Note: the PDK is modified. The flow below ran on ASAP7 with modified .lib files, in which the cells' delays, pin capacitances and power were randomly rescaled. The results are therefore not those of the original ASAP7. The other PDK files (.lef, .gds, wire RC) are unchanged.

### config.mk
export PLATFORM = asap7
export DESIGN_NAME = dma_ctrl
export DESIGN_NICKNAME = d
export VERILOG_FILES = /design/src/rtl/dma_ctrl_pkg.sv /design/src/rtl/dma_ctrl_addr_gen.sv /design/src/rtl/dma_ctrl.sv
export SDC_FILE = /design/constraint.sdc
export NUM_CORES = 1
export LEC_CHECK = 0
export BC_NLDM_LIB_FILES = /design/modified/asap7sc7p5t_AO_RVT_FF_nldm_211120.lib /design/modified/asap7sc7p5t_INVBUF_RVT_FF_nldm_220122.lib /design/modified/asap7sc7p5t_OA_RVT_FF_nldm_211120.lib /design/modified/asap7sc7p5t_SIMPLE_RVT_FF_nldm_211120.lib /design/modified/asap7sc7p5t_SEQ_RVT_FF_nldm_220123.lib
export BUFFER_PORTS_ARGS = -buffer_cell BUFx2_ASAP7_75t_R
export CAP_MARGIN = 40
export CORE_MARGIN = 1
export CORE_UTILIZATION = 50
export CORNER = BC
export DETAILED_ROUTE_END_ITERATION = 16
export GPL_TIMING_DRIVEN = 0
export PLACE_DENSITY = 0.8
export SLEW_MARGIN = 20
export SYNTH_ARGS = -nofsm -noshare
export SYNTH_HDL_FRONTEND = slang
export SYNTH_HIERARCHICAL = 1
export SYNTH_MINIMUM_KEEP_SIZE = 0
export SYNTH_SLANG_ARGS = --single-unit
### constraint.sdc
# times in ps, capacitances in fF
create_clock -name clk -period 270 [get_ports clk]
set_input_delay 27 -clock clk [delete_from_list [all_inputs] [get_ports clk]]
set_output_delay 27 -clock clk [all_outputs]
set_load 3 [all_outputs]
### src/rtl/dma_ctrl_pkg.sv
// Shared definitions for the DMA controller: bus widths, active-low levels,
// bus direction codes, transfer mode codes and FSM state encodings.
package dma_ctrl_pkg;

  localparam int BUS_ADDR_WIDTH = 10;
  localparam int DATA_WIDTH     = 8;

  localparam logic ENABLE_  = 1'b0;
  localparam logic DISABLE_ = 1'b1;

  localparam logic READ  = 1'b1;
  localparam logic WRITE = 1'b0;

  localparam logic [1:0] SINGLE = 2'b00;
  localparam logic [1:0] BLOCK  = 2'b01;
  localparam logic [1:0] DEMAND = 2'b10;

  typedef enum logic [2:0] {
    IDLE = 3'd0,
    REQ  = 3'd1,
    RD   = 3'd2,
    LAT  = 3'd3,
    WR   = 3'd4,
    NXT  = 3'd5,
    DONE = 3'd6
  } state_t;

  // The reserved mode code behaves as Single.
  function automatic logic [1:0] norm_mode(input logic [1:0] mode);
    return (mode == 2'b11) ? SINGLE : mode;
  endfunction

endpackage

### src/rtl/dma_ctrl_addr_gen.sv
// Source/destination address and remaining-count registers for the DMA
// controller; loaded at transfer start and stepped once per completed transfer.
module dma_addr_gen
  import dma_ctrl_pkg::*;
(
  input  logic                      clk,
  input  logic                      reset,
  input  logic                      load,
  input  logic                      step,
  input  logic [BUS_ADDR_WIDTH-1:0] dsaddr,
  input  logic [BUS_ADDR_WIDTH-1:0] ddaddr,
  input  logic [BUS_ADDR_WIDTH-1:0] dcount,
  output logic [BUS_ADDR_WIDTH-1:0] src,
  output logic [BUS_ADDR_WIDTH-1:0] dst,
  output logic                      last
);

  logic [BUS_ADDR_WIDTH-1:0] src_reg;
  logic [BUS_ADDR_WIDTH-1:0] dst_reg;
  logic [BUS_ADDR_WIDTH-1:0] cnt_reg;

  // Addresses wrap naturally at the register width.
  always_ff @(posedge clk or posedge reset) begin
    if (reset) begin
      src_reg <= '0;
      dst_reg <= '0;
      cnt_reg <= '0;
    end else if (load) begin
      src_reg <= dsaddr;
      dst_reg <= ddaddr;
      cnt_reg <= (dcount == '0) ? BUS_ADDR_WIDTH'(1) : dcount;
    end else if (step) begin
      src_reg <= src_reg + 1'b1;
      dst_reg <= dst_reg + 1'b1;
      cnt_reg <= cnt_reg - 1'b1;
    end
  end

  assign src  = src_reg;
  assign dst  = dst_reg;
  assign last = (cnt_reg == BUS_ADDR_WIDTH'(1));

endmodule

### src/rtl/dma_ctrl.sv
// Single-channel memory-to-memory DMA controller with Single, Block and
// Demand modes, bus request/grant handshake and an end-of-process pulse.
module dma_ctrl
  import dma_ctrl_pkg::*;
(
  input  logic                      clk,
  input  logic                      reset,
  input  logic [BUS_ADDR_WIDTH-1:0] dsaddr,
  input  logic [BUS_ADDR_WIDTH-1:0] ddaddr,
  input  logic [BUS_ADDR_WIDTH-1:0] dcount,
  input  logic [1:0]                dmode,
  input  logic                      dreq_,
  output logic                      eop_,
  output logic                      breq_,
  input  logic                      bgrt_,
  output logic [BUS_ADDR_WIDTH-1:0] addr,
  output logic [DATA_WIDTH-1:0]     odata,
  input  logic [DATA_WIDTH-1:0]     idata,
  output logic                      rw_,
  output logic                      busy
);

  state_t                    state_reg, state_next;
  logic [1:0]                mode_reg;
  logic [DATA_WIDTH-1:0]     data_reg;
  logic                      resume_reg;
  logic                      load, step, capture, resume_set, resume_clr;
  logic [BUS_ADDR_WIDTH-1:0] src, dst;
  logic                      last;

  dma_addr_gen u_addr_gen (
    .clk    (clk),
    .reset  (reset),
    .load   (load),
    .step   (step),
    .dsaddr (dsaddr),
    .ddaddr (ddaddr),
    .dcount (dcount),
    .src    (src),
    .dst    (dst),
    .last   (last)
  );

  always_ff @(posedge clk or posedge reset) begin
    if (reset) begin
      state_reg  <= IDLE;
      mode_reg   <= SINGLE;
      data_reg   <= '0;
      resume_reg <= 1'b0;
    end else begin
      state_reg <= state_next;
      if (load)    mode_reg <= norm_mode(dmode);
      if (capture) data_reg <= idata;
      if (resume_set)      resume_reg <= 1'b1;
      else if (resume_clr) resume_reg <= 1'b0;
    end
  end

  always_comb begin
    state_next = state_reg;
    load       = 1'b0;
    step       = 1'b0;
    capture    = 1'b0;
    resume_set = 1'b0;
    resume_clr = 1'b0;
    breq_      = DISABLE_;
    eop_       = DISABLE_;
    rw_        = READ;
    addr       = '0;
    odata      = '0;
    busy       = (state_reg != IDLE);
    case (state_reg)
      IDLE: begin
        // A paused Demand transfer resumes with its saved addresses and count.
        if (dreq_ == ENABLE_) begin
          state_next = REQ;
          load       = !resume_reg;
          resume_clr = 1'b1;
        end
      end
      REQ: begin
        breq_ = ENABLE_;
        if (bgrt_ == ENABLE_) state_next = RD;
      end
      RD: begin
        breq_ = ENABLE_;
        addr  = src;
        if (bgrt_ == ENABLE_) state_next = LAT;
      end
      LAT: begin
        breq_ = ENABLE_;
        addr  = src;
        if (bgrt_ == ENABLE_) begin
          capture    = 1'b1;
          state_next = WR;
        end
      end
      WR: begin
        breq_ = ENABLE_;
        addr  = dst;
        odata = data_reg;
        if (bgrt_ == ENABLE_) begin
          rw_        = WRITE;
          state_next = NXT;
        end
      end
      NXT: begin
        breq_ = ENABLE_;
        step  = 1'b1;
        case (mode_reg)
          BLOCK:   state_next = last ? DONE : RD;
          DEMAND: begin
            if (last)                  state_next = DONE;
            else if (dreq_ == ENABLE_) state_next = RD;
            else begin
              state_next = IDLE;
              resume_set = 1'b1;
            end
          end
          default: state_next = DONE;
        endcase
      end
      DONE: begin
        eop_       = ENABLE_;
        state_next = IDLE;
      end
      default: state_next = IDLE;
    endcase
  end

endmodule

### asap7_excerpts/config.mk
# Some lines of asap7/config.mk
# The design's config.mk overrides what is set with ?=.
export DONT_USE_CELLS          = *x1p*_ASAP7* *xp*_ASAP7*
export DONT_USE_CELLS          += SDF* ICG*
export IO_PLACER_H             ?= M4
export IO_PLACER_V             ?= M5
export PLACE_DENSITY ?= 0.60
export MIN_ROUTING_LAYER       ?= M2
export MIN_CLK_ROUTING_LAYER   ?= M4
export MAX_ROUTING_LAYER       ?= M7
### asap7_excerpts/tech.lef
# Some lines of asap7/lef/asap7_tech_1x_201209.lef
LAYER M2
  TYPE ROUTING ;
  DIRECTION HORIZONTAL ;
  WIDTH 0.018 ;
  PITCH 0.045 0.036 ;
END M2
LAYER M3
  TYPE ROUTING ;
  DIRECTION VERTICAL ;
  PITCH 0.036 ;
  WIDTH 0.018 ;
END M3
LAYER M4
  TYPE ROUTING ;
  DIRECTION HORIZONTAL ;
  PITCH 0.048 ;
  WIDTH 0.024 ;
END M4
LAYER M5
  TYPE ROUTING ;
  DIRECTION VERTICAL ;
  PITCH 0.048 ;
  WIDTH 0.024 ;
END M5
LAYER M6
  TYPE ROUTING ;
  DIRECTION HORIZONTAL ;
  PITCH 0.064 ;
  WIDTH 0.032 ;
END M6
LAYER M7
  TYPE ROUTING ;
  DIRECTION VERTICAL ;
  PITCH 0.064 ;
  WIDTH 0.032 ;
  TYPE ROUTING ;
  DIRECTION VERTICAL ;
END M7
# Some lines of asap7/lef/asap7sc7p5t_28_R_1x_220121a.lef
SITE asap7sc7p5t
  CLASS CORE ;
  SIZE 0.054 BY 0.270 ;
END asap7sc7p5t
### asap7_excerpts/setRC.tcl
# Some lines of asap7/setRC.tcl
# Resistance in kohm and capacitance in fF, per um of wire. Final timing uses extracted values instead.
set_layer_rc -layer M2 -resistance 4.62311E-02 -capacitance 1.84542E-01
set_layer_rc -layer M3 -resistance 3.63251E-02 -capacitance 1.53955E-01
set_layer_rc -layer M4 -resistance 2.03083E-02 -capacitance 1.89434E-01
set_layer_rc -layer M5 -resistance 1.93005E-02 -capacitance 1.71593E-01
set_layer_rc -layer M6 -resistance 1.18619E-02 -capacitance 1.76146E-01
set_layer_rc -layer M7 -resistance 1.25311E-02 -capacitance 1.47030E-01
set_wire_rc -signal -resistance 3.23151E-02 -capacitance 1.73323E-01
set_wire_rc -clock -resistance 5.13971E-02 -capacitance 1.44549E-01
### asap7_excerpts/modified/cells.lib
/* Modified .lib (not the original ASAP7 values) */
/* An excerpt, not the whole library; the values are the modified ones that the flow read. It holds,
   for a selection of cell families, the type with the most instances after synthesis of the first
   run. Some cells of the worst setup path after synthesis of the first run are included. Delay
   tables are given for some arcs of that path, cut to the rows and columns near its slews and
   loads. Where several tables fit an arc's edges, the slowest sets its delay; tables that set no
   delay on this path are left out. Further tables are examples, with their first few index points
   only. All files have the units and conditions of the first. Other cells, attributes and tables
   are omitted. */
/* /design/modified/asap7sc7p5t_AO_RVT_FF_nldm_211120.lib (modified) */
library (asap7sc7p5t_AO_RVT_FF_nldm_211120) {
  delay_model : table_lookup;
  capacitive_load_unit (1,ff);
  leakage_power_unit : "1pW";
  time_unit : "1ps";
  voltage_unit : "1V";
  nom_voltage : 0.77;
  lu_table_template (delay_template_7x7_x1) {
    variable_1 : input_net_transition;
    variable_2 : total_output_net_capacitance;
  }
  power_lut_template (power_template_7x7_x1) {
    variable_1 : input_transition_time;
    variable_2 : total_output_net_capacitance;
  }
  cell (AO21x1_ASAP7_75t_R) {
    area : 0.08748;
    leakage_power () {
      value : 47.5688;
    }
    pin (Y) {
      direction : output;
      function : "(A1 * A2) + (B)";
      internal_power () {
        related_pin : "B";
        when : "(!A1 * !A2)";
        rise_power (power_template_7x7_x1) {
          index_1 ("5, 10");
          index_2 ("0.72, 1.44");
          values ( \
            "0.0660184, 0.0691242", \
            "0.0628485, 0.0654041" \
          );
        }
      }
    }
    pin (A1) {
      direction : input;
      capacitance : 0.533207;
      rise_capacitance : 0.533207;
      fall_capacitance : 0.525973;
    }
    pin (A2) {
      direction : input;
      capacitance : 0.545389;
      rise_capacitance : 0.545389;
      fall_capacitance : 0.545241;
    }
    pin (B) {
      direction : input;
      capacitance : 0.545638;
      rise_capacitance : 0.539063;
      fall_capacitance : 0.545638;
    }
  }
  cell (AO21x2_ASAP7_75t_R) {
    area : 0.10206;
    pin (Y) {
      direction : output;
      function : "(A1 * A2) + (B)";
      timing () {
        related_pin : "A2";
        timing_sense : positive_unate;
        timing_type : combinational;
        cell_rise (delay_template_7x7_x1) {
          index_1 ("10, 20");
          index_2 ("1.44, 2.88, 5.76");
          values ( \
            "19.8908, 22.8833, 28.138", \
            "23.0135, 26.0377, 31.2684" \
          );
        }
      }
    }
    pin (A1) {
      direction : input;
      capacitance : 0.532886;
      rise_capacitance : 0.532886;
      fall_capacitance : 0.5271;
    }
    pin (A2) {
      direction : input;
      capacitance : 0.54658;
      rise_capacitance : 0.546515;
      fall_capacitance : 0.54658;
    }
    pin (B) {
      direction : input;
      capacitance : 0.546797;
      rise_capacitance : 0.54061;
      fall_capacitance : 0.546797;
    }
  }
}
/* /design/modified/asap7sc7p5t_INVBUF_RVT_FF_nldm_220122.lib (modified) */
library (asap7sc7p5t_INVBUF_RVT_FF_nldm_211120) {
  lu_table_template (delay_template_7x7_x1) {
    variable_1 : input_net_transition;
    variable_2 : total_output_net_capacitance;
  }
  cell (BUFx2_ASAP7_75t_R) {
    area : 0.0729;
    leakage_power () {
      value : 77.411;
    }
    pin (Y) {
      direction : output;
      function : "A";
    }
    pin (A) {
      direction : input;
      capacitance : 0.536649;
      rise_capacitance : 0.536649;
      fall_capacitance : 0.536337;
    }
  }
  cell (BUFx6f_ASAP7_75t_R) {
    area : 0.1458;
    pin (Y) {
      direction : output;
      function : "A";
      timing () {
        related_pin : "A";
        timing_sense : positive_unate;
        timing_type : combinational;
        cell_fall (delay_template_7x7_x1) {
          index_1 ("10, 20, 40");
          index_2 ("5.76, 11.52, 23.04");
          values ( \
            "21.2774, 25.1979, 32.0879", \
            "25.6803, 29.5289, 36.415", \
            "32.0778, 36.1049, 43.1396" \
          );
        }
      }
    }
    pin (A) {
      direction : input;
      capacitance : 1.23984;
      rise_capacitance : 1.23984;
      fall_capacitance : 1.23655;
    }
  }
  cell (INVx1_ASAP7_75t_R) {
    area : 0.04374;
    leakage_power () {
      value : 34.247;
    }
    pin (Y) {
      direction : output;
      function : "!A";
      timing () {
        related_pin : "A";
        timing_sense : negative_unate;
        timing_type : combinational;
        cell_rise (delay_template_7x7_x1) {
          index_1 ("5, 10, 20, 40");
          index_2 ("0.72, 1.44, 2.88, 5.76");
          values ( \
            "4.94214, 6.82132, 10.5011, 17.7588", \
            "6.34855, 8.42151, 12.0847, 19.3803", \
            "8.33889, 11.0924, 15.4313, 22.7308", \
            "11.1193, 14.7708, 20.5831, 29.3843" \
          );
        }
      }
    }
    pin (A) {
      direction : input;
      capacitance : 0.69739;
      rise_capacitance : 0.697352;
      fall_capacitance : 0.69739;
    }
  }
}
/* /design/modified/asap7sc7p5t_OA_RVT_FF_nldm_211120.lib (modified) */
library (asap7sc7p5t_OA_RVT_FF_nldm_211120) {
  lu_table_template (delay_template_7x7_x1) {
    variable_1 : input_net_transition;
    variable_2 : total_output_net_capacitance;
  }
  cell (OA21x2_ASAP7_75t_R) {
    area : 0.10206;
    leakage_power () {
      value : 75.7715;
    }
    pin (Y) {
      direction : output;
      function : "(A1 * B) + (A2 * B)";
      timing () {
        related_pin : "A1";
        timing_sense : positive_unate;
        timing_type : combinational;
        cell_rise (delay_template_7x7_x1) {
          index_1 ("5, 10, 20");
          index_2 ("1.44, 2.88");
          values ( \
            "12.6241, 14.6666", \
            "13.8037, 15.8467", \
            "16.0653, 18.0873" \
          );
        }
      }
    }
    pin (A1) {
      direction : input;
      capacitance : 0.488502;
      rise_capacitance : 0.481995;
      fall_capacitance : 0.488502;
    }
    pin (A2) {
      direction : input;
      capacitance : 0.512307;
      rise_capacitance : 0.512307;
      fall_capacitance : 0.512253;
    }
    pin (B) {
      direction : input;
      capacitance : 0.502694;
      rise_capacitance : 0.502694;
      fall_capacitance : 0.497109;
    }
  }
}
/* /design/modified/asap7sc7p5t_SIMPLE_RVT_FF_nldm_211120.lib (modified) */
library (asap7sc7p5t_SIMPLE_RVT_FF_nldm_250407) {
  lu_table_template (delay_template_7x7) {
    variable_1 : input_net_transition;
    variable_2 : total_output_net_capacitance;
  }
  power_lut_template (power_template_7x7) {
    variable_1 : input_transition_time;
    variable_2 : total_output_net_capacitance;
  }
  cell (AND2x2_ASAP7_75t_R) {
    area : 0.08748;
    cell_leakage_power : 106.926;
    leakage_power () {
      value : 106.926;
    }
    pin (Y) {
      direction : output;
      function : "(A * B)";
    }
    pin (A) {
      direction : input;
      capacitance : 0.441111;
      rise_capacitance : 0.441111;
      fall_capacitance : 0.432304;
    }
    pin (B) {
      direction : input;
      capacitance : 0.450069;
      rise_capacitance : 0.449388;
      fall_capacitance : 0.450069;
    }
  }
  cell (AND3x1_ASAP7_75t_R) {
    area : 0.08748;
    pin (Y) {
      direction : output;
      function : "(A * B * C)";
      timing () {
        related_pin : "C";
        timing_sense : positive_unate;
        timing_type : combinational;
        cell_rise (delay_template_7x7) {
          index_1 ("10, 20, 40, 80");
          index_2 ("0.72, 1.44, 2.88");
          values ( \
            "26.1719, 29.9943, 36.5426", \
            "27.9338, 31.7691, 38.335", \
            "30.4727, 34.4151, 41.0925", \
            "34.4046, 38.4499, 45.1809" \
          );
        }
      }
    }
    pin (A) {
      direction : input;
      capacitance : 0.509591;
      rise_capacitance : 0.508889;
      fall_capacitance : 0.509591;
    }
    pin (B) {
      direction : input;
      capacitance : 0.477709;
      rise_capacitance : 0.477709;
      fall_capacitance : 0.468995;
    }
    pin (C) {
      direction : input;
      capacitance : 0.503425;
      rise_capacitance : 0.503425;
      fall_capacitance : 0.494113;
    }
  }
  cell (NAND2x1_ASAP7_75t_R) {
    area : 0.08748;
    cell_leakage_power : 49.6555;
    leakage_power () {
      value : 49.6555;
    }
    pin (Y) {
      direction : output;
      function : "(!A) + (!B)";
      timing () {
        related_pin : "A";
        timing_sense : negative_unate;
        timing_type : combinational;
        cell_rise (delay_template_7x7) {
          index_1 ("5, 10, 20");
          index_2 ("0.72, 1.44, 2.88");
          values ( \
            "7.36719, 9.26934, 12.9668", \
            "8.92428, 10.8378, 14.5605", \
            "11.6796, 13.9564, 17.8258" \
          );
        }
      }
    }
    pin (A) {
      direction : input;
      capacitance : 0.927923;
      rise_capacitance : 0.927923;
      fall_capacitance : 0.898967;
    }
    pin (B) {
      direction : input;
      capacitance : 0.929273;
      rise_capacitance : 0.927888;
      fall_capacitance : 0.929273;
    }
  }
  cell (NOR2x1_ASAP7_75t_R) {
    area : 0.08748;
    cell_leakage_power : 46.7904;
    leakage_power () {
      value : 46.7904;
    }
    pin (Y) {
      direction : output;
      function : "(!A * !B)";
      timing () {
        related_pin : "A";
        timing_sense : negative_unate;
        timing_type : combinational;
        cell_rise (delay_template_7x7) {
          index_1 ("5, 10");
          index_2 ("0.72, 1.44");
          values ( \
            "6.6585, 8.51233", \
            "7.85451, 9.76751" \
          );
        }
      }
    }
    pin (A) {
      direction : input;
      capacitance : 0.860658;
      rise_capacitance : 0.831673;
      fall_capacitance : 0.860658;
    }
    pin (B) {
      direction : input;
      capacitance : 0.87231;
      rise_capacitance : 0.87231;
      fall_capacitance : 0.870762;
    }
  }
  cell (OR3x1_ASAP7_75t_R) {
    area : 0.08748;
    cell_leakage_power : 89.5522;
    leakage_power () {
      value : 89.5522;
    }
    pin (Y) {
      direction : output;
      function : "(A) + (B) + (C)";
      timing () {
        related_pin : "A";
        timing_sense : positive_unate;
        timing_type : combinational;
        cell_rise (delay_template_7x7) {
          index_1 ("5, 10");
          index_2 ("0.72, 1.44, 2.88");
          values ( \
            "10.8842, 13.152, 17.4027", \
            "12.4175, 14.6882, 18.947" \
          );
        }
      }
    }
    pin (A) {
      direction : input;
      capacitance : 0.575252;
      rise_capacitance : 0.575252;
      fall_capacitance : 0.574171;
    }
    pin (B) {
      direction : input;
      capacitance : 0.539605;
      rise_capacitance : 0.529285;
      fall_capacitance : 0.539605;
    }
    pin (C) {
      direction : input;
      capacitance : 0.568716;
      rise_capacitance : 0.557183;
      fall_capacitance : 0.568716;
    }
  }
  cell (TIEHIx1_ASAP7_75t_R) {
    area : 0.04374;
    cell_leakage_power : 0.700525;
    leakage_power () {
      value : 0.700525;
    }
    pin (H) {
      direction : output;
      function : "1";
    }
  }
  cell (XNOR2x1_ASAP7_75t_R) {
    area : 0.17496;
    pin (Y) {
      direction : output;
      function : "(A * B) + (!A * !B)";
      timing () {
        related_pin : "B";
        timing_sense : positive_unate;
        timing_type : combinational;
        when : "A";
        cell_rise (delay_template_7x7) {
          index_1 ("10, 20");
          index_2 ("0.72, 1.44, 2.88");
          values ( \
            "19.2119, 21.0283, 24.1262", \
            "21.3816, 23.2173, 26.3397" \
          );
        }
      }
    }
    pin (A) {
      direction : input;
      capacitance : 1.61397;
      rise_capacitance : 1.57112;
      fall_capacitance : 1.61397;
    }
    pin (B) {
      direction : input;
      capacitance : 1.63127;
      rise_capacitance : 1.61755;
      fall_capacitance : 1.63127;
    }
  }
  cell (XNOR2x2_ASAP7_75t_R) {
    area : 0.16038;
    cell_leakage_power : 128.123;
    leakage_power () {
      value : 128.123;
    }
    pin (Y) {
      direction : output;
      function : "(A * B) + (!A * !B)";
      internal_power () {
        related_pin : "B";
        rise_power (power_template_7x7) {
          index_1 ("5, 10, 20");
          index_2 ("1.44, 2.88, 5.76");
          values ( \
            "1.07626, 1.09324, 1.10766", \
            "1.06598, 1.08195, 1.09724", \
            "1.05974, 1.07603, 1.09147" \
          );
        }
      }
    }
    pin (A) {
      direction : input;
      capacitance : 1.03895;
      rise_capacitance : 1.0328;
      fall_capacitance : 1.03895;
    }
    pin (B) {
      direction : input;
      capacitance : 0.973766;
      rise_capacitance : 0.973766;
      fall_capacitance : 0.881488;
    }
  }
}
/* /design/modified/asap7sc7p5t_SEQ_RVT_FF_nldm_220123.lib (modified) */
library (asap7sc7p5t_SEQ_RVT_FF_nldm_220123) {
  lu_table_template (delay_template_7x7) {
    variable_1 : input_net_transition;
    variable_2 : total_output_net_capacitance;
  }
  power_lut_template (passive_power_template_7x1) {
    variable_1 : input_transition_time;
  }
  cell (DFFASRHQNx1_ASAP7_75t_R) {
    area : 0.37908;
    leakage_power () {
      value : 108.682;
    }
    pin (QN) {
      direction : output;
      function : "IQN";
      timing () {
        related_pin : "CLK";
        timing_sense : non_unate;
        timing_type : rising_edge;
        cell_fall (delay_template_7x7) {
          index_1 ("5, 10");
          index_2 ("0.72, 1.44");
          values ( \
            "52.227, 57.8302", \
            "54.4181, 60.0284" \
          );
        }
      }
    }
    pin (CLK) {
      direction : input;
      capacitance : 0.427679;
      rise_capacitance : 0.427679;
      fall_capacitance : 0.427514;
      internal_power () {
        when : "(!D * !RESETN * !SETN * !QN)";
        rise_power (passive_power_template_7x1) {
          index_1 ("5, 10, 20");
          values ( \
            "0.25422, 0.250542, 0.246979" \
          );
        }
      }
    }
    pin (D) {
      direction : input;
      capacitance : 0.529915;
      rise_capacitance : 0.529915;
      fall_capacitance : 0.527434;
    }
    pin (RESETN) {
      direction : input;
      capacitance : 0.682473;
      rise_capacitance : 0.682473;
      fall_capacitance : 0.680258;
    }
    pin (SETN) {
      direction : input;
      capacitance : 0.989791;
      rise_capacitance : 0.987793;
      fall_capacitance : 0.989791;
    }
    ff (IQN,IQNN) {
      clear : "!SETN";
      clocked_on : "CLK";
      next_state : "!D";
      preset : "!RESETN";
    }
  }
}
The following results are with the modified .lib, not the original.
The excerpt's cells in the synthesized netlist of the first run

Cells by type:

| library cell     | number | total area (µm²) |
|---|---|---|
| DFFASRHQNx1      | 44     | 16.680 |
| INVx1            | 36     | 1.575 |
| AO21x1           | 31     | 2.712 |
| AND2x2           | 26     | 2.274 |
| XNOR2x2          | 18     | 2.887 |
| OR3x1            | 14     | 1.225 |
| AND3x1           | 13     | 1.137 |
| BUFx2            | 13     | 0.948 |
| OA21x2           | 12     | 1.225 |
| NAND2x1          | 12     | 1.050 |
| NOR2x1           | 10     | 0.875 |
| BUFx6f           | 6      | 0.875 |
| AO21x2           | 2      | 0.204 |
| TIEHIx1          | 2      | 0.087 |
| XNOR2x1          | 1      | 0.175 |
| other types (23) | 75     | 8.690 |
| all cells        | 315    | 42.617 |

Slew, load and delay along the worst setup path after synthesis of the first run

OpenSTA, ideal clock, no wires.

Path type: reg-to-reg
Launch clock arrival: 0.0 ps

Arcs:

| library cell | arc       | transitions  | input slew (ps) | load capacitance (fF) | arc delay (ps) | arrival at the output (ps) |
|---|---|---|---|---|---|---|
| DFFASRHQNx1  | CLK -> QN | rise -> fall | 0.0             | 1.24                  | 54.1           | 54.1 |
| BUFx6f       | A -> Y    | fall -> fall | 25.3            | 6.16                  | 27.7           | 81.7 |
| INVx1        | A -> Y    | fall -> rise | 13.1            | 2.52                  | 12.2           | 93.9 |
| AND3x1       | B -> Y    | rise -> rise | 17.2            | 3.80                  | 42.2           | 136.0 |
| AND3x1       | C -> Y    | rise -> rise | 39.3            | 1.24                  | 33.2           | 169.3 |
| BUFx6f       | A -> Y    | rise -> rise | 18.7            | 5.10                  | 23.1           | 192.4 |
| AND5x2       | E -> Y    | rise -> rise | 12.5            | 1.62                  | 44.8           | 237.2 |
| XNOR2x1      | B -> Y    | rise -> rise | 19.6            | 0.55                  | 20.9           | 258.0 |
| AO21x2       | A2 -> Y   | rise -> rise | 19.0            | 0.53                  | 20.8           | 278.8 |

Arrival time: 278.8 ps
Required time: 248.9 ps
Path slack: -29.9 ps

The following results are with the modified .lib, not the original.
==> flow_summary_export.csv, run 1 <==
group,metric,value,unit
outcome,status,"complete, but fails checks",
outcome,violations,"negative setup slack",
global_routing,grt_pass1_wl,1.577,mm
logic_synthesis,netlist_instances,315,
setup_path,cpPeakStageDelay,80,ps
final_layout,fin_nets,555,
floorplan,die_w,11.23,microns
global_routing,grt.total_usage,9.700,%
floorplan,die_y,11.23,microns
setup_path,path_depth,5,
logic_synthesis,synthFlopType,"DFFASRHQNx1",
final_layout,area_delta_synth_final,45.06,%
power,p_per_area,23580,mW/mm^2
clock_network,clk_latency,60,ps
setup_path,ff2ff_setup_slack,-18,ps
hold_path,hold_path_class,"in2async",
detailed_routing,firstDrtPassIters,3,
power,vdd_drop_max,6033,uV
sta,tightest_slew,69.55,ps
setup_path,cp_top_family,"flip-flops",
logic_synthesis,syn_avg_cell_area,0.1353,sq um
global_routing,grt_max_degree,31,
detailed_routing,viasPerCell,6.389,
clock_network,clockBufferDepth,2,
final_layout,utilization,75.58,%
final_layout,diodes,0,
placement,place.gp.congestion,0.5693,
logic_synthesis,ys_top_cells_by_area,"DFFASRHQNx1, XNOR2x2, AO21x1",
setup_path,regToRegEndpoint,"u_addr_gen/cnt_reg[9]",
logic_synthesis,yosysUniqueCellTypes,38,
sta,clock.fmax,3.395,GHz
sta,min_period,294.6,ps
placement,portBuffers,65,
setup_path,r2r.worst_path.cells,8,
clock_network,tritoncts,"done",
floorplan,initial_utilization,52.10,%
setup_path,required,243,ps
sta,post-route-worst-setup-slack,-24.57,ps
sta,min_period_over_period,109.1,%
logic_synthesis,ys_ff_latch,44,
setup_path,start_kind,"flop",
sta,whs,3.042,ps
sta,finalHoldViolCount,0,
sta,timing.final.max_slew_violations,0,
clock_network,ctsRootBufferMaster,"BUFx2",
setup_path,slowest_stage,"DFFASRHQNx1",
logic_synthesis,synth.most_common_cell,"DFFASRHQNx1",
placement,hpwl,668.5,microns
logic_synthesis,ys_seq_area_share,39.14,%
run,drv_cap,0,
detailed_routing,dr_wl_m3,524,microns
logic_synthesis,async_reset_ff_share,100.0,%
detailed_routing,drc,0,
sta,setup_viol,31,
detailed_routing,ant_nets,0,
floorplan,core,81.79,sq um
setup_path,worst-path-buf-inv,3,
setup_path,cp_data_arrival_time,268,ps
floorplan,io_pins,66,
final_layout,drive_gt1_share,53.32,%
setup_path,worst-path-max-fanout,5,
setup_path,crit_top_cell,"BUFx6f",
sta,rsz0062_at_grt,"yes",
detailed_routing,routed_wl,1.023,mm
detailed_routing,route.m4.wl,119,microns
global_routing,grt_pass1_vias,3435,
floorplan,dieArea,126.2,sq um
setup_path,crit_type,"reg2out",
power,leakage,33.38,nW
clock_network,cts.sinks,44,
setup_path,crit_path_cell_trace,"BUFx6f, AND2x4, BUFx6f, AO32x1, BUFx6f",
logic_synthesis,synth_top_area_share,39.14,%
logic_synthesis,synthTopCellsByCount,"DFFASRHQNx1, INVx1, AO21x1",
logic_synthesis,yosys_warnings,33,
sta,slew_headroom,78.27,%
clock_network,cts_htree_levels,2,
setup_path,crit_end,"addr[7]",
clock_network,path_clk_slew,43,ps
logic_synthesis,netlist_area,42.62,sq um
global_routing,grt.overflow.total,0,
setup_path,cp-startpoint,"state_reg[2]",
clock_network,cts-buffers-inserted,5,
floorplan,placementRows,33,
logic_synthesis,yosysTopAreaCell,"DFFASRHQNx1",
detailed_routing,wl_per_cell,1.770,microns
setup_path,r2r-start,"state_reg[0]",
detailed_routing,vias,3693,
detailed_routing,drt_iter0_drc,129,
setup_path,crit_path_end_kind,"output port",
sta,skew,5.806,ps
detailed_routing,wl_m2,340,microns
==> per-stage QoR <==
step           TNS (ps)  setup slack [ps]  power (W)  cell area (sq um)  std cells
3_5_place_dp     -166.0            -27.76   0.001111              51.26        488
5_1_grt          -688.3            -32.34   0.001506              61.82        578
3_3_place_gp     -131.7            -25.06   0.001099              51.26        488
2_1_floorplan    -38.22            -14.78  0.0009813              44.60        357
6_report         -366.8            -24.57   0.001457              61.82        578
4_1_cts          -316.1            -22.43   0.001330              58.25        563
==> how the worst min path moves through the flow <==
stage / start / to / slack (ps) / depth (start not counted)
5_1_grt: reset / u_addr_gen/cnt_reg[1] / -1 / 4
3_3_place_gp: dsaddr[2] / u_addr_gen/src[2] / 39 / 3
6_report: reset / u_addr_gen/cnt_reg[9] / 3 / 4
2_1_floorplan: reset / data_reg[0] / 18 / 1
3_5_place_dp: dsaddr[2] / u_addr_gen/src[2] / 39 / 3
4_1_cts: reset / data_reg[1] / 4 / 4
==> what timing repair did <==
action	4_1_cts	5_1_grt
endpoints found under the setup margin	49	40
cloned	2	3
setup buffers	17	12
pin swaps	4	24
hold buffers	60	1
resized for setup	58	45
endpoints found under the hold margin	84	10
==> placed cells by master, fill, tap and decap left out, drive strengths merged, types with 5 or more instances in the layout <==
cell type	instances
INV	41
OR3	14
XNOR2	19
AO32	10
TIEHI	44
AND3	13
BUF	183
OR2	6
OR4	13
DFFASRHQN	44
OA211	6
AO21	33
AND4	5
NOR2	11
NAND2	13
AND2	28
OA21	12
==> worst register-to-register path: stages, from the launching register on <==
cell         delay, ps
DFFASRHQNx1         69
BUFx6f              27
INVx4                7
AND3x4              31
AND3x1              31
BUFx6f              24
AND4x1              36
XNOR2x2             29
AO21x1              16
==> kinds of logic (layout without fill, tap and decap cells) <==
logic type | Yosys count | count (layout) | share of synthesized area [%]
simple gates | 109 | 110 | 24.80
compound gates | 70 | 70 | 16.87
xor+xnor | 20 | 20 | 7.561
flops | 44 | 44 | 39.14
other cells | 2 | 44 | 0.2053
buf+inv | 70 | 224 | 11.43
==> routing by layer <==
| metal | vias up | global-route usage (%) | part of all wire, % |
|---|---|---|---|
| M1 | 1397 | - | - |
| M2 | 1978 | 21.01 | 33 |
| M3 | 281 | 20.83 | 51 |
| M4 | 37 | 2.389 | 12 |
| M5 | 0 | 2.983 | 3.8 |
| M6 | 0 | 0 | 0 |
| M7 | - | 0 | 0 |
==> power breakdown <==
group | total, W | switching (W) | internal (W)
Sequential | 0.000401 | 0.0000968 | 0.000304
Combinational | 0.000945 | 0.000439 | 0.000506
Clock | 0.000111 | 0.0000827 | 0.0000281
==> layout make-up <==
type,count,area [sq um]
Timing Repair Buffer,158,13.72
Clock buffer,5,0.3645
Inverter,38,1.852
Multi-Input combinational cell,200,21.90
Clock inverter,3,0.2479
Buffer,20,3.208
Tie cell,44,1.925
Tap cell,66,1.925
Sequential cell,44,16.68
Fill cell,401,19.97
(Power assumes the default switching activity.)
==> inputs of run 2 (changes only) <==
--- a/config.mk
+++ b/config.mk
@@ -14,6 +14,7 @@
 export DETAILED_ROUTE_END_ITERATION = 16
 export GPL_TIMING_DRIVEN = 0
 export PLACE_DENSITY = 0.8
+export RECOVER_POWER = 100
 export SLEW_MARGIN = 20
 export SYNTH_ARGS = -nofsm -noshare
 export SYNTH_HDL_FRONTEND = slang
The following results are with the modified .lib, not the original.
==> run 2 against run 1 <==
The run still ends with negative setup slack unresolved. Clock power is essentially flat. Final cell count did not move. Sequential share of layout area up 0.083 points. Largest cell class unchanged. Critical path type unchanged. Critical endpoint unchanged. Worst setup slack gained 1.3 ps. Routed wire length shrank 0.20%.
==> flow_summary_export.csv, run 2 (same netlist as run 1, synthesis figures left out) <==
group,metric,value,unit
outcome,status,"complete, but fails checks",
outcome,violations,"negative setup slack",
final_layout,drive_gt1_share,53.32,%
sta,clock.fmax,3.410,GHz
detailed_routing,drt_iter0_drc,114,
setup_path,slowest_stage,"DFFASRHQNx1",
placement,pre_cts_slack,-27.76,ps
setup_path,required,243,ps
setup_path,crit_path_end_kind,"output port",
global_routing,grt_max_degree,31,
global_routing,grt.overflow.total,0,
clock_network,ctsRootBufferMaster,"BUFx2",
clock_network,clockBufferDepth,2,
final_layout,utilization,75.35,%
placement,portBuffers,65,
clock_network,cts.sinks,44,
clock_network,cts_htree_levels,2,
final_layout,final_common_cell,"BUFx2",
detailed_routing,wl_m2,338,microns
sta,setup_viol,28,
sta,timing.final.max_slew_violations,0,
setup_path,crit_top_cell,"BUFx6f",
power,vdd_drop_max,6034,uV
sta,tns,-347.2,ps
placement,hpwl,668.5,microns
final_layout,fin_nets,555,
floorplan,die_w,11.23,microns
global_routing,grt_pass1_wl,1.577,mm
detailed_routing,vias,3643,
detailed_routing,drc,0,
final_layout,diodes,0,
clock_network,path_clk_slew,44,ps
setup_path,regToRegEndpoint,"u_addr_gen/cnt_reg[9]",
sta,tightest_slew,86.02,ps
floorplan,die_y,11.23,microns
clock_network,clk_latency,60,ps
sta,min_period_over_period,108.6,%
sta,min_period,293.3,ps
detailed_routing,routed_wl,1.021,mm
final_layout,mostFrequentLayoutCells,"BUFx2, DFFASRHQNx1, TIEHIx1",
setup_path,crit_type,"reg2out",
detailed_routing,dr_wl_m3,525,microns
floorplan,initial_utilization,52.10,%
clock_network,cts-buffers-inserted,5,
power,leakage,33.18,nW
power,p_per_area,23610,mW/mm^2
global_routing,grt_pass1_vias,3435,
detailed_routing,wl_per_cell,1.766,microns
floorplan,core,81.79,sq um
sta,slew_headroom,73.12,%
detailed_routing,viasPerCell,6.303,
detailed_routing,route.m4.wl,118,microns
setup_path,crit_path_cell_trace,"BUFx6f, AND2x4, BUFx6f, AO32x1, BUFx6f",
floorplan,dieArea,126.2,sq um
final_layout,area_delta_synth_final,44.61,%
setup_path,worst-path-buf-inv,3,
setup_path,r2r.worst_path.cells,8,
sta,skew,6.117,ps
placement,place.gp.congestion,0.5693,
sta,finalHoldViolCount,0,
sta,rsz0062_at_grt,"yes",
setup_path,cp_top_family,"flip-flops",
detailed_routing,firstDrtPassIters,4,
clock_network,tritoncts,"done",
setup_path,worst-path-max-fanout,5,
hold_path,hold_path_class,"in2async",
setup_path,r2r-start,"state_reg[0]",
floorplan,placementRows,33,
run,drv_cap,0,
setup_path,ff2ff_setup_slack,-17,ps
sta,post-route-worst-setup-slack,-23.27,ps
detailed_routing,ant_nets,0,
setup_path,start_kind,"flop",
setup_path,cp_data_arrival_time,266,ps
global_routing,grt.total_usage,9.700,%
floorplan,io_pins,66,
setup_path,cpPeakStageDelay,79,ps
==> run 2: routing by layer <==
metal  share of wire, %  vias to the layer above  GRT usage [%]
M2                   33                     1947          21.01
M5                  3.8                        0          2.983
M6                    0                        0              0
M1                    -                     1397              -
M3                   51                      264          20.83
M4                   12                       35          2.389
M7                    0                        -              0
==> run 2: final cells by class <==
type	instances	area [sq um]
repair buffers	158	13.53
plain buffers	20	3.208
tie cells	44	1.925
well taps	66	1.925
flip-flops and latches	44	16.68
clock inverters	3	0.2479
inverters	38	1.852
fillers	404	20.16
multi-input cells	200	21.90
clock buffers	5	0.3645
==> run 2: power by group <==
group	switching (W)	internal (W)	total [W]
Sequential	0.0000962	0.000305	0.000401
Clock	0.0000827	0.0000281	0.000111
Combinational	0.000439	0.000505	0.000944
==> run 2: worst register-to-register path, stage delays in order (launching register included) <==
cell         delay (ps)
DFFASRHQNx1          69
BUFx6f               27
INVx4                 7
AND3x4               31
AND3x1               31
BUFx6f               24
AND4x1               36
XNOR2x2              29
AO21x1               16
==> run 2: worst max-delay path by stage <==
stage | from | end | slack (ps) | cells past startpoint
2_1_floorplan | state_reg[2] | u_addr_gen/cnt_reg[6] | -15 | 7
3_3_place_gp | state_reg[2] | u_addr_gen/cnt_reg[6] | -25 | 7
3_5_place_dp | state_reg[2] | u_addr_gen/cnt_reg[6] | -28 | 7
4_1_cts | state_reg[2] | addr[7] | -22 | 5
5_1_grt | state_reg[0] | addr[7] | -32 | 5
6_report | state_reg[2] | addr[7] | -23 | 5
==> run 2: per-stage QoR <==
step                      cell area, sq um  power [W]  instances  hold WS (ps)
after floorplan                      44.60  0.0009813        357         17.52
after global placement               51.26   0.001099        488         38.89
after detailed placement             51.26   0.001111        488         39.18
final                                61.63   0.001455        578        0.2442
after global routing                 61.63   0.001505        578        -3.642
after CTS                            58.25   0.001330        563         4.085
==> run 2: what timing repair did <==
action,4_1_cts,5_1_grt
hold buffers,60,1
setup buffers,17,12
pin swaps,4,24
endpoints found under the setup margin,49,40
gates cloned,2,3
hold endpoints to repair,84,10
resized for setup,58,45
==> inputs of run 3 (changes only) <==
==> constraint.sdc (replaced) <==
# times in ps, capacitances in fF
create_clock -name clk -period 270 [get_ports clk]
set_input_delay 40.5 -clock clk [delete_from_list [all_inputs] [get_ports clk]]
set_output_delay 40.5 -clock clk [all_outputs]
set_load 3 [all_outputs]
The following results are with the modified .lib, not the original.
==> run 3 against run 2 <==
The run still ends with negative setup slack unresolved. Clock-buffer cell count unchanged. Largest cell class unchanged. Combinational power grew 1%. Clock power about the same. Maximum frequency decreased by 5.6%. Highest routed layer unchanged. Final cell count is 4.3% lower.
==> flow_summary_export.csv, run 3 (same netlist as run 1, synthesis figures left out) <==
group,metric,value,unit
outcome,violations,"negative setup slack",
final_layout,fin_area,60.23,sq um
floorplan,core,81.79,sq um
detailed_routing,viasPerCell,6.452,
outcome,status,"complete, but fails checks",
power,total_power,0.001468,W
detailed_routing,firstDrtPassIters,4,
power,clockPowerShare,7.5,%
global_routing,grt_max_degree,31,
floorplan,placementRows,33,
setup_path,crit_path_end_kind,"flop",
power,p_sw,0.0006204,W
floorplan,die_w,11.23,microns
clock_network,ctsRootBufferMaster,"BUFx2",
run,drv_cap,0,
sta,rsz0062_at_grt,"yes",
clock_network,clockBufferDepth,2,
final_layout,diodes,0,
setup_path,cp_data_arrival_time,352,ps
sta,min_period,310.6,ps
floorplan,initial_utilization,52.10,%
clock_network,clk_latency,60,ps
placement,placed_area,51.26,sq um
placement,pre_cts_slack,-27.76,ps
detailed_routing,vias,3568,
clock_network,tritoncts,"done",
power,intPower,0.0008477,W
setup_path,required,312,ps
clock_network,cts_htree_levels,2,
detailed_routing,routed_wl,1.009,mm
setup_path,start_kind,"flop",
sta,setup_viol,45,
global_routing,grt_pass1_wl,1.534,mm
clock_network,cts-buffers-inserted,5,
sta,timing.final.max_slew_violations,0,
global_routing,grt.total_usage,9.489,%
final_layout,utilization,73.64,%
floorplan,io_pins,66,
sta,slew_headroom,73.19,%
placement,portBuffers,65,
detailed_routing,wl_per_cell,1.825,microns
final_layout,area_delta_synth_final,41.33,%
sta,clock.fmax,3.219,GHz
clock_network,path_clk_slew,43,ps
sta,finalHoldViolCount,0,
setup_path,worst-path-max-fanout,8,
global_routing,grt.overflow.total,0,
power,p_per_area,24380,mW/mm^2
power,switching_share,42.26,%
power,combPwrFrac,65.2,%
placement,place.gp.congestion,0.5693,
sta,skew,5.896,ps
final_layout,drive_gt1_share,51.33,%
floorplan,die_y,11.23,microns
placement,hpwl,668.5,microns
detailed_routing,drt_iter0_drc,100,
final_layout,mostFrequentLayoutCells,"BUFx2, DFFASRHQNx1, TIEHIx1",
clock_network,cts.sinks,44,
global_routing,grt_pass1_vias,3309,
detailed_routing,drc,0,
power,leakage,33.69,nW
sta,tightest_slew,85.79,ps
sta,tns,-923.8,ps
hold_path,hold_path_class,"in2reg",
power,vdd_drop_max,6847,uV
final_layout,fin_nets,530,
sta,min_period_over_period,115.0,%
final_layout,final_common_cell,"BUFx2",
power,seq_power_share,27.3,%
setup_path,crit_type,"reg2reg",
floorplan,dieArea,126.2,sq um
sta,post-route-worst-setup-slack,-40.62,ps
detailed_routing,ant_nets,0,
[run 3: cell count changes in the layout (fill, tap and decap cells not counted), moves of 3 or more]
cell	before	now
AND2x4	8	5
BUFx2	113	78
AND2x2	20	23
BUFx6f	28	34
BUFx3	33	37
[run 3: layer usage]
| metal | vias up | routed length (microns) | part of all wire [%] | global-route usage [%] |
|---|---|---|---|---|
| M7 | - | 0 | 0 | 0 |
| M6 | 0 | 0 | 0 | 0 |
| M5 | 0 | 49 | 4.9 | 3.150 |
| M4 | 47 | 119 | 12 | 2.711 |
| M3 | 286 | 508 | 50 | 20.01 |
| M2 | 1888 | 332 | 33 | 20.43 |
| M1 | 1347 | - | - | - |
[run 3: worst max-delay path, cell delays in order, from the launching register on]
cell,delay [ps]
DFFASRHQNx1,80
BUFx3,32
INVx3,9
AND3x4,35
AND3x1,31
BUFx6f,24
AND4x1,35
XNOR2x2,28
AO21x1,16
[run 3: worst paths after layout]
| path | start | to | slack, ps | cells past startpoint |
|---|---|---|---|---|
| worst max-delay path | state_reg[2] | u_addr_gen/cnt_reg[5] | -41 | 8 |
| worst min-delay path | dsaddr[0] | u_addr_gen/src[0] | 4 | 3 |
| worst max register to register | state_reg[2] | u_addr_gen/cnt_reg[5] | -41 | 8 |
| worst min register to register | resume_reg | resume_reg | 59 | 1 |
| max in group asynchronous | reset | u_addr_gen/src[5] | 169 | 5 |
| min in group asynchronous | reset | u_addr_gen/cnt_reg[8] | 14 | 4 |
[run 3: power by group through the flow]
stage          logic [W]  clock network (W)  registers, W
5_1_grt         0.000993           0.000119      0.000408
3_3_place_gp    0.000689                  0      0.000410
6_report        0.000957           0.000111      0.000401
3_5_place_dp    0.000698                  0      0.000414
4_1_cts         0.000871           0.000111      0.000399
2_1_floorplan   0.000581                  0      0.000400
[run 3: area by class of cell]
class	instances	area, sq um
Multi-Input combinational cell	200	21.78
Fill cell	401	21.56
Sequential cell	44	16.68
Timing Repair Buffer	138	12.70
Buffer	15	2.726
Tap cell	66	1.925
Tie cell	44	1.925
Inverter	38	1.881
Clock buffer	5	0.3645
Clock inverter	3	0.2479
[run 3: timing repair]
action | in CTS | in global routing
endpoints found under the setup margin | 50 | 52
setup buffers | 29 | 13
pin swaps | 14 | 23
endpoints found under the hold margin | 30 | 18
resized for setup | 92 | 23
gates cloned | 3 | 2
hold buffers | 19 | 9
[run 3: metrics by stage]
stage	hold WS, ps	std cells
finish	3.682	553
CTS	1.312	533
global placement	52.39	488
detailed placement	52.68	488
floorplan	31.02	357
global route	0.2399	553
